$ cat src/rtl/mem_port_arbiter_if.sv
// mem_port_arbiter_if: fetch, data and memory-side signals of mem_port_arbiter.
interface mem_port_arbiter_if #(parameter int size = 32);
  logic i_req, i_flush, i_gnt, i_valid;
  logic [size-1:0] i_addr, i_rdata;
  logic d_req, d_we, d_gnt, d_done;
  logic [size-1:0] d_addr, d_wdata, d_rdata;
  logic [2:0] d_width, mem_width;
  logic mem_req, mem_we, mem_gnt, mem_rvalid;
  logic [size-1:0] mem_addr, mem_wdata, mem_rdata;
  logic protocol_err;
  modport slave (
    input i_req, i_addr, i_flush, d_req, d_we, d_addr, d_wdata, d_width, mem_gnt, mem_rvalid, mem_rdata,
    output i_gnt, i_valid, i_rdata, d_gnt, d_done, d_rdata, mem_req, mem_we, mem_addr, mem_wdata, mem_width, protocol_err
  );
  modport master (
    output i_req, i_addr, i_flush, d_req, d_we, d_addr, d_wdata, d_width, mem_gnt, mem_rvalid, mem_rdata,
    input i_gnt, i_valid, i_rdata, d_gnt, d_done, d_rdata, mem_req, mem_we, mem_addr, mem_wdata, mem_width, protocol_err
  );
endinterface

$ cat src/rtl/mem_port_arbiter.sv
// mem_port_arbiter: shares one single-port memory between fetch and data ports, data first.
// Optional ARB_FAIR_EN forces a fetch once it has been denied STARVE_LIMIT issue windows.
module mem_port_arbiter #(
  parameter int size = 32,
  parameter int STARVE_LIMIT = 4
) (
  input logic clk,
  input logic reset,
  mem_port_arbiter_if.slave bus
);
  typedef enum logic [1:0] {IDLE, I_WAIT, D_WAIT} state_t;
  state_t state;
  logic flush_pend, d_load, perr, win, sel_d, sel_i, force_i;
  logic [size-1:0] d_rdata_q;
`ifdef ARB_FAIR_EN
  localparam int CW = $clog2(STARVE_LIMIT + 1);
  logic [CW-1:0] starve;
  assign force_i = bus.i_req && (starve == CW'(STARVE_LIMIT));
  always_ff @(posedge clk)
    if (reset || !bus.i_req || bus.i_gnt) starve <= '0;
    else if (win && starve != CW'(STARVE_LIMIT)) starve <= starve + 1'b1;
`else
  assign force_i = STARVE_LIMIT < 0;
`endif
  // A response cycle doubles as the next issue slot, so memory never idles between requests.
  assign win = !reset && (state == IDLE || bus.mem_rvalid);
  assign sel_d = bus.d_req && !force_i;
  assign sel_i = bus.i_req && !sel_d;
  assign bus.mem_req = win && (sel_d || sel_i);
  assign bus.mem_we = sel_d && bus.d_we;
  assign bus.mem_addr = sel_d ? bus.d_addr : bus.i_addr;
  assign bus.mem_wdata = sel_d ? bus.d_wdata : '0;
  assign bus.mem_width = sel_d ? bus.d_width : 3'b010;
  assign bus.i_gnt = bus.mem_req && sel_i && bus.mem_gnt;
  assign bus.d_gnt = bus.mem_req && sel_d && bus.mem_gnt;
  assign bus.i_valid = !reset && state == I_WAIT && bus.mem_rvalid && !flush_pend && !bus.i_flush;
  assign bus.d_done = !reset && state == D_WAIT && bus.mem_rvalid;
  assign bus.i_rdata = bus.mem_rdata;
  assign bus.d_rdata = d_rdata_q;
  assign bus.protocol_err = perr;
  always_ff @(posedge clk)
    if (reset) begin
      state <= IDLE;
      flush_pend <= 1'b0;
      d_load <= 1'b0;
      perr <= 1'b0;
      d_rdata_q <= '0;
    end else begin
      state <= bus.i_gnt ? I_WAIT : bus.d_gnt ? D_WAIT : bus.mem_rvalid ? IDLE : state;
      flush_pend <= bus.i_gnt ? bus.i_flush : state == I_WAIT && !bus.mem_rvalid && (flush_pend || bus.i_flush);
      if (bus.d_gnt) d_load <= !bus.d_we;
      if (bus.d_done && d_load) d_rdata_q <= bus.mem_rdata;
      if (state == IDLE && bus.mem_rvalid) perr <= 1'b1;
    end
endmodule

$ cat src/flat_wrapper.sv
// flat-port wrapper written by rule: the top's interface ports become plain ports
module mem_port_arbiter_flat 
#(
  parameter int size = 32,
  parameter int STARVE_LIMIT = 4
)
  (clk, reset, bus_i_req, bus_i_addr, bus_i_flush, bus_d_req, bus_d_we, bus_d_addr, bus_d_wdata, bus_d_width, bus_mem_gnt, bus_mem_rvalid, bus_mem_rdata, bus_i_gnt, bus_i_valid, bus_i_rdata, bus_d_gnt, bus_d_done, bus_d_rdata, bus_mem_req, bus_mem_we, bus_mem_addr, bus_mem_wdata, bus_mem_width, bus_protocol_err);
  mem_port_arbiter_if #(.size(size)) bus_i ();
  input logic clk;
  input logic reset;
  input wire logic [$bits(bus_i.i_req)-1:0] bus_i_req;
  input wire logic [$bits(bus_i.i_addr)-1:0] bus_i_addr;
  input wire logic [$bits(bus_i.i_flush)-1:0] bus_i_flush;
  input wire logic [$bits(bus_i.d_req)-1:0] bus_d_req;
  input wire logic [$bits(bus_i.d_we)-1:0] bus_d_we;
  input wire logic [$bits(bus_i.d_addr)-1:0] bus_d_addr;
  input wire logic [$bits(bus_i.d_wdata)-1:0] bus_d_wdata;
  input wire logic [$bits(bus_i.d_width)-1:0] bus_d_width;
  input wire logic [$bits(bus_i.mem_gnt)-1:0] bus_mem_gnt;
  input wire logic [$bits(bus_i.mem_rvalid)-1:0] bus_mem_rvalid;
  input wire logic [$bits(bus_i.mem_rdata)-1:0] bus_mem_rdata;
  output wire logic [$bits(bus_i.i_gnt)-1:0] bus_i_gnt;
  output wire logic [$bits(bus_i.i_valid)-1:0] bus_i_valid;
  output wire logic [$bits(bus_i.i_rdata)-1:0] bus_i_rdata;
  output wire logic [$bits(bus_i.d_gnt)-1:0] bus_d_gnt;
  output wire logic [$bits(bus_i.d_done)-1:0] bus_d_done;
  output wire logic [$bits(bus_i.d_rdata)-1:0] bus_d_rdata;
  output wire logic [$bits(bus_i.mem_req)-1:0] bus_mem_req;
  output wire logic [$bits(bus_i.mem_we)-1:0] bus_mem_we;
  output wire logic [$bits(bus_i.mem_addr)-1:0] bus_mem_addr;
  output wire logic [$bits(bus_i.mem_wdata)-1:0] bus_mem_wdata;
  output wire logic [$bits(bus_i.mem_width)-1:0] bus_mem_width;
  output wire logic [$bits(bus_i.protocol_err)-1:0] bus_protocol_err;
  assign bus_i.i_req = bus_i_req;
  assign bus_i.i_addr = bus_i_addr;
  assign bus_i.i_flush = bus_i_flush;
  assign bus_i.d_req = bus_d_req;
  assign bus_i.d_we = bus_d_we;
  assign bus_i.d_addr = bus_d_addr;
  assign bus_i.d_wdata = bus_d_wdata;
  assign bus_i.d_width = bus_d_width;
  assign bus_i.mem_gnt = bus_mem_gnt;
  assign bus_i.mem_rvalid = bus_mem_rvalid;
  assign bus_i.mem_rdata = bus_mem_rdata;
  assign bus_i_gnt = bus_i.i_gnt;
  assign bus_i_valid = bus_i.i_valid;
  assign bus_i_rdata = bus_i.i_rdata;
  assign bus_d_gnt = bus_i.d_gnt;
  assign bus_d_done = bus_i.d_done;
  assign bus_d_rdata = bus_i.d_rdata;
  assign bus_mem_req = bus_i.mem_req;
  assign bus_mem_we = bus_i.mem_we;
  assign bus_mem_addr = bus_i.mem_addr;
  assign bus_mem_wdata = bus_i.mem_wdata;
  assign bus_mem_width = bus_i.mem_width;
  assign bus_protocol_err = bus_i.protocol_err;
  mem_port_arbiter #(.size(size), .STARVE_LIMIT(STARVE_LIMIT)) u_core (.clk(clk), .reset(reset), .bus(bus_i));
endmodule
$ cat config.mk
export PLATFORM = ihp-sg13g2
export DESIGN_NAME = mem_port_arbiter_flat
export DESIGN_NICKNAME = d
export VERILOG_FILES = /design/src/rtl/mem_port_arbiter_if.sv /design/src/rtl/mem_port_arbiter.sv /design/src/flat_wrapper.sv
export SDC_FILE = /design/constraint.sdc
export NUM_CORES = 1
export LEC_CHECK = 0
export BUFFER_PORTS_ARGS = -buffer_cell sg13g2_buf_2
export CORE_ASPECT_RATIO = 0.9
export CORE_MARGIN = 24
export CORE_UTILIZATION = 40
export DETAILED_ROUTE_END_ITERATION = 6
export GPL_ROUTABILITY_DRIVEN = 1
export GPL_TIMING_DRIVEN = 0
export HOLD_SLACK_MARGIN = 0.02
export PLACE_DENSITY = 0.84
export SLEW_MARGIN = 15
export SYNTH_ARGS = -nofsm -noshare
export SYNTH_HDL_FRONTEND = slang
export SYNTH_SLANG_ARGS = --single-unit
$ cat constraint.sdc
create_clock -name clk -period 1.1 [get_ports clk]
set_clock_uncertainty 0.15 [all_clocks]
set_input_delay 0.055 -clock clk [delete_from_list [all_inputs] [get_ports clk]]
set_output_delay 0.055 -clock clk [all_outputs]
set_load 0.03 [all_outputs]
==> impl_metrics.py, run 1 <==
metrics = {
    "run_status": {
        "status": "finished clean",
    },
    "sta": {
        "final-max-slew-violation-count": 0,
        "whs_ns": 0.0402,
        "drv_fanout": 0,
        "worstMarginPinSlew_ns": 0.266,
        "grt_setup_unrepaired": "true",
        "hold_viol": 0,
        "period_share_pct": 98.7,
        "fmax_mhz": 921,
        "timing.final.crit_period_ns": 1.09,
        "finalSetupViolations": 0,
        "max_slew_margin_pct": 89.4,
    },
    "global_route": {
        "grt_pass1_vias": 3351,
        "grt_pass1_wl_microns": 28700,
        "antenna_found_initial": 0,
        "overflow": 0,
        "grt_usage_pct": 11.3,
        "grt_start_max_net_pins": 9,
    },
    "synthesis": {
        "synth_xor_area_share_pct": 0,
        "synth_compound_area_share_pct": 11.4,
        "synth_comb_area_leader": "simple AND/OR/NAND/NOR gates",
        "synth_mux_area_share_pct": 12.6,
        "synth.cell_area_sq_um": 4620,
        "synth-simple-area-share_pct": 24.1,
        "synthCells": 289,
        "ys_warn_count": 1,
        "avgSynthCellArea_sq_um": 16.0,
        "synth_top_cell_area_share_pct": 39.2,
        "ys_types": 25,
        "yosysTopAreaCell": "dfrbpq_1",
        "synthTopCellsByArea": "dfrbpq_1 (39%), mux2_1 (13%), a21oi_2 (9.7%)",
        "ys_seq_area_share_pct": 39.2,
        "synth-seq-cells": 37,
    },
    "routing": {
        "post_drt_wl_per_cell_microns": 31.0,
        "routedLengthmetal2_microns": 12600,
        "dr_wl_metal3_microns": 7920,
        "totalWireLength_microns": 21100,
        "postRouteAntennaNets": 0,
        "drc": 0,
        "via_count": 3231,
        "drtIter0Drc": 194,
        "route.metal4.wl_microns": 567,
        "viasPerCell": 4.76,
        "drt_pre_antenna_iters": 4,
    },
    "die": {
        "n_tap_cell": 0,
        "rows": 26,
        "initial_utilization_pct": 41.5,
        "coreArea_sq_um": 11100,
        "io_pins": 277,
        "die_x_microns": 161,
        "die_h_microns": 150,
        "die_area_sq_um": 24200,
    },
    "cells_and_area": {
        "design_area_sq_um": 8620,
        "num-nets-final": 817,
        "final_cell_mix": "buf_2 (281), buf_1 (51), dlygate4sd3_1 (40)",
        "nFillCells": 491,
        "layout_commonest_cell": "buf_2",
        "drive_gt1_share_pct": 57.1,
        "antenna_cells": 0,
        "area_delta_synth_final_pct": 86.5,
    },
    "worst_setup_path": {
        "crit_path_end_kind": "register",
        "r2r_start": "u_core.state[1]",
        "start_kind": "register",
        "crit_fanout": 8,
        "ff2ff_path_depth": 7,
        "cp.depth": 7,
        "crit_chain": "buf_4, nand3_1, buf_4, buf_4, buf_4, nand2_1, a21oi_2",
        "cp_slowest_cell": "dfrbpq_2",
        "crit_family": "buffers and inverters",
        "path_common_cell": "buf_4",
        "cp_data_arrival_time_ns": 1.03,
        "crit_type": "register to register",
        "crit_required_ns": 1.05,
        "crit_buf_inv": 4,
        "crit_path_start": "u_core.state[1]",
        "cpPeakStageDelay_ns": 0.20,
    },
    "placed_design": {
        "placed_area_sq_um": 7510,
        "hpwl_microns": 17400,
        "port_buffers": 274,
        "place_congestion": 0.660,
    },
    "clocking": {
        "clk_pin_slew_ns": 0.04,
        "cts_buffers": 9,
        "cts_root_buffer": "buf_4",
        "clock_sinks": 37,
        "clockBufferDepth": 2,
        "htreeDepth": 3,
        "insertion_delay_ns": 0.22,
        "cts_tree": "built",
    },
    "power": {
        "power.leakage_nw": 240,
        "powerDensity_nw_per_um2": 396,
        "ir_drop_mv": 6.86,
    },
    "min_path": {
        "hold_depth": 5,
        "hp-class": "primary input to register",
        "min_from": "bus_mem_rvalid",
    },
    "job": {
        "maxCapViolCount": 0,
    },
}
## cell families (layout without fill, tap and decap cells)
kind of cell,count (synthesis),count (layout)
simple gates,123,123
flops,37,37
other cells,1,37
buf+inv,57,411
mux,32,32
compound gates,39,39
## final timing paths
path | slack, ns | to
setup reg to reg | 0.01 | u_core.bus.d_rdata[4]
hold reg to reg | 0.14 | u_core.bus.protocol_err
hold / removal | 0.04 | u_core.d_load
setup / recovery | 0.01 | u_core.bus.d_rdata[4]
## cell type report
class	instances	area, sq um	area share [%]
timing repair buffer	343	3530	41.0
buffer	52	550	6.38
sequential	37	1820	21.1
clock inverter	3	16.3	0.189
multi-input combinational	194	2280	26.5
clock buffer	9	131	1.52
tie	37	269	3.11
inverter	4	29.0	0.337
## per-layer routing
metal | global-route usage, % | part of all wire [%] | vias up
Metal5 | 0 | 0 | -
Metal4 | 0 | 2.7 | 0
Metal3 | 15.5 | 38 | 73
Metal2 | 32.0 | 60 | 1481
Metal1 | - | - | 1677
## cells in the mapped netlist
master / instances
or3_1: 1
nor4_1: 2
nor2b_2: 1
a21oi_1: 6
and2_1: 35
o21ai_1: 1
and3_1: 2
buf_8: 1
nand2_1: 38
a21oi_2: 31
nor2_1: 5
buf_2: 8
buf_1: 37
mux2_1: 32
buf_16: 3
buf_4: 4
nand2_2: 30
a21o_1: 1
inv_1: 4
nor3_1: 2
nand2b_1: 5
dfrbpq_1: 37
nand3_1: 1
or4_1: 1
tiehi: 1
## tightest hold or removal path, cell delays in order
cell	delay, ns
buf_2	0.07
a21oi_2	0.04
buf_1	0.08
nor2_1	0.07
o21ai_1	0.07
## report_power, final
part	internal [mW]	switching, mW	total (mW)
clock	0.308	0.308	0.616
sequential	1.83	0.00612	1.84
combinational	0.460	0.499	0.959
total	2.60	0.813	3.41
## registers in the layout (all words and copies together), names as in the netlist
register,flops
u_core.flush_pend,1
u_core.state,2
u_core.d_load,1
u_core.bus.protocol_err,1
u_core.bus.d_rdata,32
## what timing repair did
item,CTS,global route
endpoints found under the setup margin,56,38
hold endpoints to repair,36,0
setup buffers,8,4
gates resized for setup,20,26
hold buffers,41,0
pin swaps,3,6
## through the flow
stage	total power, mW	setup TNS [ns]	worst slack, ns	utilization, %	instances
2_1_floorplan	2.29	0	0.00979	-	325
3_3_place_gp	2.67	0	0.0994	66.3	599
3_5_place_dp	2.69	-6.37	-0.197	67.5	617
4_1_cts	3.41	0	0.00440	76.0	678
5_1_grt	3.55	-0.503	-0.0540	77.4	679
6_report	3.41	0	0.0146	77.4	679
Power figures use the tool's default switching activity.
==> run 2: changes to the inputs <==
Settings changed: GPL_TIMING_DRIVEN 0 to unset, SETUP_SLACK_MARGIN set to 0.2.
==> run 2 against run 1 <==
Net effect: setup slack worse by 0.0098 ns; critical path depth down 2; the run now ends with negative hold slack unresolved; critical path type is now register to output port; maximum frequency down 0.89%; die area unchanged; largest power group unchanged; core utilization down 0.88 points; cell count down 2.5%; combinational power down 2%; total power up 1.6%; register-to-register slack about the same; sequential power about the same; global-route usage down 0.75 points; final area down 1.1%; largest cell class unchanged.
==> impl_metrics.py, run 2 (synthesis results as in run 1) <==
metrics = {
    "routing": {
        "post_drt_wl_per_cell_microns": 30.9,
        "viasPerCell": 4.81,
        "drt_pre_antenna_iters": 4,
        "routedLengthmetal2_microns": 11700,
        "route.metal4.wl_microns": 336,
        "drtIter0Drc": 162,
        "totalWireLength_microns": 20500,
        "dr_wl_metal3_microns": 8440,
        "via_count": 3182,
        "postRouteAntennaNets": 0,
        "drc": 0,
    },
    "worst_setup_path": {
        "cp_data_arrival_time_ns": 0.89,
        "crit_path_end_kind": "output port",
        "start_kind": "register",
        "crit_required_ns": 0.89,
        "crit_type": "register to output port",
        "crit_fanout": 4,
    },
    "power": {
        "ir_drop_mv": 4.09,
        "pwr-share-seq_pct": 53.0,
        "internal_power_mw": 2.63,
        "switchingPower_uw": 838,
        "power.leakage_nw": 246,
        "power_frac_clock_pct": 19.9,
        "p_comb_share_pct": 27.1,
        "powerDensity_nw_per_um2": 407,
        "sw_frac_of_total_pct": 24.2,
    },
    "cells_and_area": {
        "area_delta_synth_final_pct": 84.4,
        "num-nets-final": 796,
        "drive_gt1_share_pct": 58.6,
        "fin_cells": 662,
        "layout_commonest_cell": "buf_2",
        "largest_reg_flops": 32,
        "final_cell_mix": "buf_2 (281), dlygate4sd3_1 (41), tiehi (37)",
        "antenna_cells": 0,
        "nFillCells": 496,
    },
    "clocking": {
        "insertion_delay_ns": 0.23,
        "clockBufferDepth": 2,
        "cts_hold_buf": 41,
        "clock_sinks": 37,
        "cts_tree": "built",
        "cts_root_buffer": "buf_4",
        "htreeDepth": 3,
        "clk_pin_slew_ns": 0.04,
        "cts_buffers": 9,
    },
    "sta": {
        "worstMarginPinSlew_ns": 0.252,
        "timing.final.crit_period_ns": 1.10,
        "grt_setup_unrepaired": "true",
        "fin_tns_setup_ns": 0,
        "period_share_pct": 99.6,
        "hold_viol": 2,
        "whs_ns": -0.00696,
        "max_slew_margin_pct": 89.9,
        "drv_fanout": 0,
        "finalSetupViolations": 0,
        "fmax_mhz": 913,
        "final-max-slew-violation-count": 0,
    },
    "die": {
        "rows": 26,
        "coreArea_sq_um": 11100,
        "die_x_microns": 161,
        "n_tap_cell": 0,
        "die_h_microns": 150,
        "initial_utilization_pct": 41.5,
        "die_area_sq_um": 24200,
        "io_pins": 277,
    },
    "global_route": {
        "grt_pass1_wl_microns": 27300,
        "grt_usage_pct": 10.6,
        "antenna_found_initial": 0,
        "grt_start_max_net_pins": 9,
        "overflow": 0,
        "grt_pass1_vias": 3318,
    },
    "min_path": {
        "hp-class": "primary input to register",
    },
    "placed_design": {
        "port_buffers": 276,
        "place_congestion": 0.725,
        "hpwl_microns": 16900,
        "dp_cells": 583,
    },
    "job": {
        "maxCapViolCount": 0,
    },
    "run_status": {
        "status": "complete, but fails checks",
        "violations": "negative hold slack",
    },
}
[run 2: cell types whose count changed in the layout (fill, tap and decap cells not counted), sizes merged]
cell	change
buf	-17
dlygate4sd2	-1
dlygate4sd3	+1
[run 2: timing repair]
| action | 4_1_cts | 5_1_grt |
|---|---|---|
| setup buffers | 17 | 5 |
| resized for setup | 20 | 24 |
| setup endpoints to repair | 45 | 54 |
| endpoints found under the hold margin | 37 | 2 |
| pin swaps | 7 | 4 |
[run 2: stage by stage]
stage | cell area (sq um) | util (%) | total power [mW] | worst slack (ns) | hold WS [ns]
floorplan | 4900 | - | 2.29 | 0.0803 | 0.00588
global placement | 7200 | 64.7 | 2.65 | 0.0152 | 0.0696
detailed placement | 7200 | 64.7 | 2.67 | -0.0153 | 0.0704
CTS | 8330 | 74.8 | 3.46 | 0.0220 | -0.0185
global route | 8520 | 76.6 | 3.59 | -0.0418 | -0.00139
finish | 8520 | 76.6 | 3.47 | 0.00484 | -0.00696
[run 2: worst max-delay path, stage by stage (launching register included)]
cell	delay, ns
dfrbpq_2	0.21
inv_2	0.04
a21oi_2	0.09
buf_2	0.10
nor3_2	0.11
buf_8	0.12
[run 2: power groups by stage]
stage / sequential (mW) / combinational (mW) / clock (mW)
2_1_floorplan: 1.87 / 0.419 / 0
3_3_place_gp: 1.86 / 0.792 / 0
3_5_place_dp: 1.86 / 0.806 / 0
4_1_cts: 1.84 / 0.919 / 0.702
5_1_grt: 1.84 / 0.993 / 0.764
6_report: 1.84 / 0.941 / 0.691
[run 2: final cells by class]
cell class | count | area, sq um | share of cell area, %
timing repair buffer | 374 | 3960 | 46.4
multi-input combinational | 194 | 2280 | 26.8
sequential | 37 | 1820 | 21.3
tie | 37 | 269 | 3.15
clock buffer | 13 | 160 | 1.87
inverter | 4 | 25.4 | 0.298
clock inverter | 3 | 16.3 | 0.192
[run 2: worst paths after layout]
path / from / endpoint / slack, ns / depth (start not counted)
min: bus_mem_gnt / u_core.state[1] / -0.007 / 4
min reg2reg: u_core.bus.d_rdata[3] / u_core.bus.d_rdata[3] / 0.15 / 2
max: u_core.state[1] / bus_mem_req / 0.005 / 5
max reg2reg: u_core.state[1] / u_core.d_load / 0.02 / 7
[run 2: per-layer routing]
layer / up-vias / track usage (%) / share of wire (%)
Metal5: - / 0 / 0
Metal4: 0 / 0 / 1.6
Metal3: 51 / 16.6 / 41
Metal2: 1490 / 27.1 / 57
Metal1: 1641 / - / -
==> run 3: changes to the inputs <==
Settings changed: BUFFER_PORTS_ARGS -buffer_cell sg13g2_buf_2 to -buffer_cell sg13g2_buf_4, CORE_MARGIN 24 to unset.
==> run 3 against run 2 <==
Net effect: total power grew 6.5%; largest power group unchanged; non-clock buffer count is the same; hold slack gained 0.042 ns; sequential power is essentially flat; maximum frequency shrank 6.4%; setup slack lost 0.075 ns; via count grew 12%; critical path type is now register to register; clock power shrank 4.8%; cell count shrank 0.60%; critical endpoint is now u_core.bus.d_rdata[25]; first-iteration DRC count grew 110%; the run ends with negative setup slack unresolved; die area shrank 16%.
==> impl_metrics.py, run 3 (synthesis results as in run 1) <==
metrics = {
    "cells_and_area": {
        "area_delta_synth_final_pct": 121,
        "nFillCells": 269,
        "layout_commonest_cell": "buf_4",
        "final_cell_mix": "buf_4 (284), nand2_2 (65), dlygate4sd3_1 (39)",
        "drive_gt1_share_pct": 66.0,
        "antenna_cells": 0,
        "num-nets-final": 796,
        "seq_area_sq_um": 1820,
        "fin_cells": 658,
        "largest_reg_flops": 32,
        "multiInputGateArea_sq_um": 2410,
    },
    "global_route": {
        "grt_usage_pct": 13.8,
        "grt_pass1_wl_microns": 30100,
        "grt_start_max_net_pins": 9,
        "grt_pass1_vias": 3367,
        "overflow": 0,
        "antenna_found_initial": 0,
    },
    "routing": {
        "post_drt_wl_per_cell_microns": 35.2,
        "drtIter0Drc": 335,
        "via_count": 3562,
        "postRouteAntennaNets": 0,
        "viasPerCell": 5.41,
        "drc": 0,
        "drt_pre_antenna_iters": 4,
        "totalWireLength_microns": 23100,
    },
    "worst_setup_path": {
        "crit_fanout": 8,
        "rrSetupSlack_ns": -0.07,
        "start_kind": "register",
        "crit_path_start": "u_core.state[0]",
        "cp_data_arrival_time_ns": 1.13,
        "crit_type": "register to register",
        "cpPeakStageDelay_ns": 0.20,
        "crit_path_end_kind": "register",
        "crit_required_ns": 1.06,
        "r2r_start": "u_core.state[0]",
        "crit_chain": "nor2b_2, buf_1, buf_2, nand3_1, buf_8, buf_16, nand2_2, a21oi_2",
        "cp_slowest_cell": "dfrbpq_2",
    },
    "clocking": {
        "clk_pin_slew_ns": 0.05,
        "htreeDepth": 3,
        "clock_sinks": 37,
        "cts_root_buffer": "buf_4",
        "clockBufferDepth": 2,
        "cts_tree": "built",
        "insertion_delay_ns": 0.23,
        "cts_buffers": 9,
    },
    "die": {
        "die_h_microns": 137,
        "coreArea_sq_um": 11100,
        "initial_utilization_pct": 41.7,
        "rows": 26,
        "io_pins": 277,
        "die_area_sq_um": 20300,
        "die_x_microns": 148,
        "n_tap_cell": 0,
    },
    "sta": {
        "final-max-slew-violation-count": 0,
        "max_slew_margin_pct": 90.2,
        "hold_viol": 0,
        "fin_tns_setup_ns": -1.46,
        "worstMarginPinSlew_ns": 0.245,
        "finalSetupViolations": 37,
        "grt_setup_unrepaired": "true",
        "fmax_mhz": 855,
        "period_share_pct": 106,
        "timing.final.crit_period_ns": 1.17,
        "drv_fanout": 0,
        "postLayoutSetupSlackWorst_ns": -0.0697,
    },
    "placed_design": {
        "place_congestion": 0.590,
        "port_buffers": 276,
        "pre_cts_ws_ns": 0.0194,
        "hpwl_microns": 16200,
        "dp_cells": 579,
    },
    "power": {
        "ir_drop_mv": 4.61,
        "powerDensity_nw_per_um2": 361,
        "power.leakage_nw": 203,
    },
    "run_status": {
        "violations": "negative setup slack",
        "status": "complete, but fails checks",
    },
    "job": {
        "maxCapViolCount": 0,
    },
    "min_path": {
        "hp-class": "primary input to register",
        "min_from": "bus_mem_gnt",
    },
}
## run 3: cell types whose count changed in the layout (fill, tap and decap cells not counted), sizes merged
cell | before | now
buf | 346 | 343
dlygate4sd3 | 41 | 39
dlygate4sd2 | 0 | 1
## run 3: stage by stage
| step | area (sq um) | power (mW) | hold WS (ns) | utilization, % |
|---|---|---|---|---|
| 3_5_place_dp | 8610 | 2.87 | 0.0814 | 77.7 |
| 2_1_floorplan | 4900 | 2.29 | 0.00588 | - |
| 4_1_cts | 9970 | 3.59 | -0.0227 | 89.9 |
| 5_1_grt | 10200 | 3.80 | 0.0300 | 92.3 |
| 6_report | 10200 | 3.70 | 0.0347 | 92.3 |
| 3_3_place_gp | 8610 | 2.85 | 0.0792 | 77.7 |
## run 3: critical path: cells and delay by family, from the launching register on
kind | cells | cell delay [ns]
flops | 1 | 0.20
simple gates | 3 | 0.24
compound gates | 1 | 0.07
buf+inv | 4 | 0.39
## run 3: final cells by class
class,count,share of cell area (%)
clock buffers,9,1.28
clock inverters,3,0.160
repair buffers,374,54.3
multi-input cells,194,23.6
inverters,4,0.284
flip-flops and latches,37,17.7
tie cells,37,2.62
## run 3: layer usage
metal   routed length [microns]  track usage (%)  vias up
Metal5                        7                0        -
Metal4                     1100           0.0661        2
Metal3                     9310             20.2      181
Metal2                    12700             36.6     1739
Metal1                        -                -     1640
## run 3: repair_timing
item / 4_1_cts / 5_1_grt
pin swaps: 18 / 28
gates resized for setup: 58 / 45
hold endpoints to repair: 36 / 1
endpoints found under the setup margin: 39 / 69
setup buffers: 20 / 7
hold buffers: 39 / 1
## run 3: final timing paths
check,endpoint,cells past startpoint
setup / recovery,u_core.bus.d_rdata[25],8
hold / removal,u_core.flush_pend,5
setup reg to reg,u_core.bus.d_rdata[25],8
hold reg to reg,u_core.bus.d_rdata[3],2
## run 3: power by group
| group | switching (mW) | internal [mW] |
|---|---|---|
| clock network | 0.350 | 0.309 |
| logic | 0.536 | 0.662 |
| registers | 0.00810 | 1.83 |
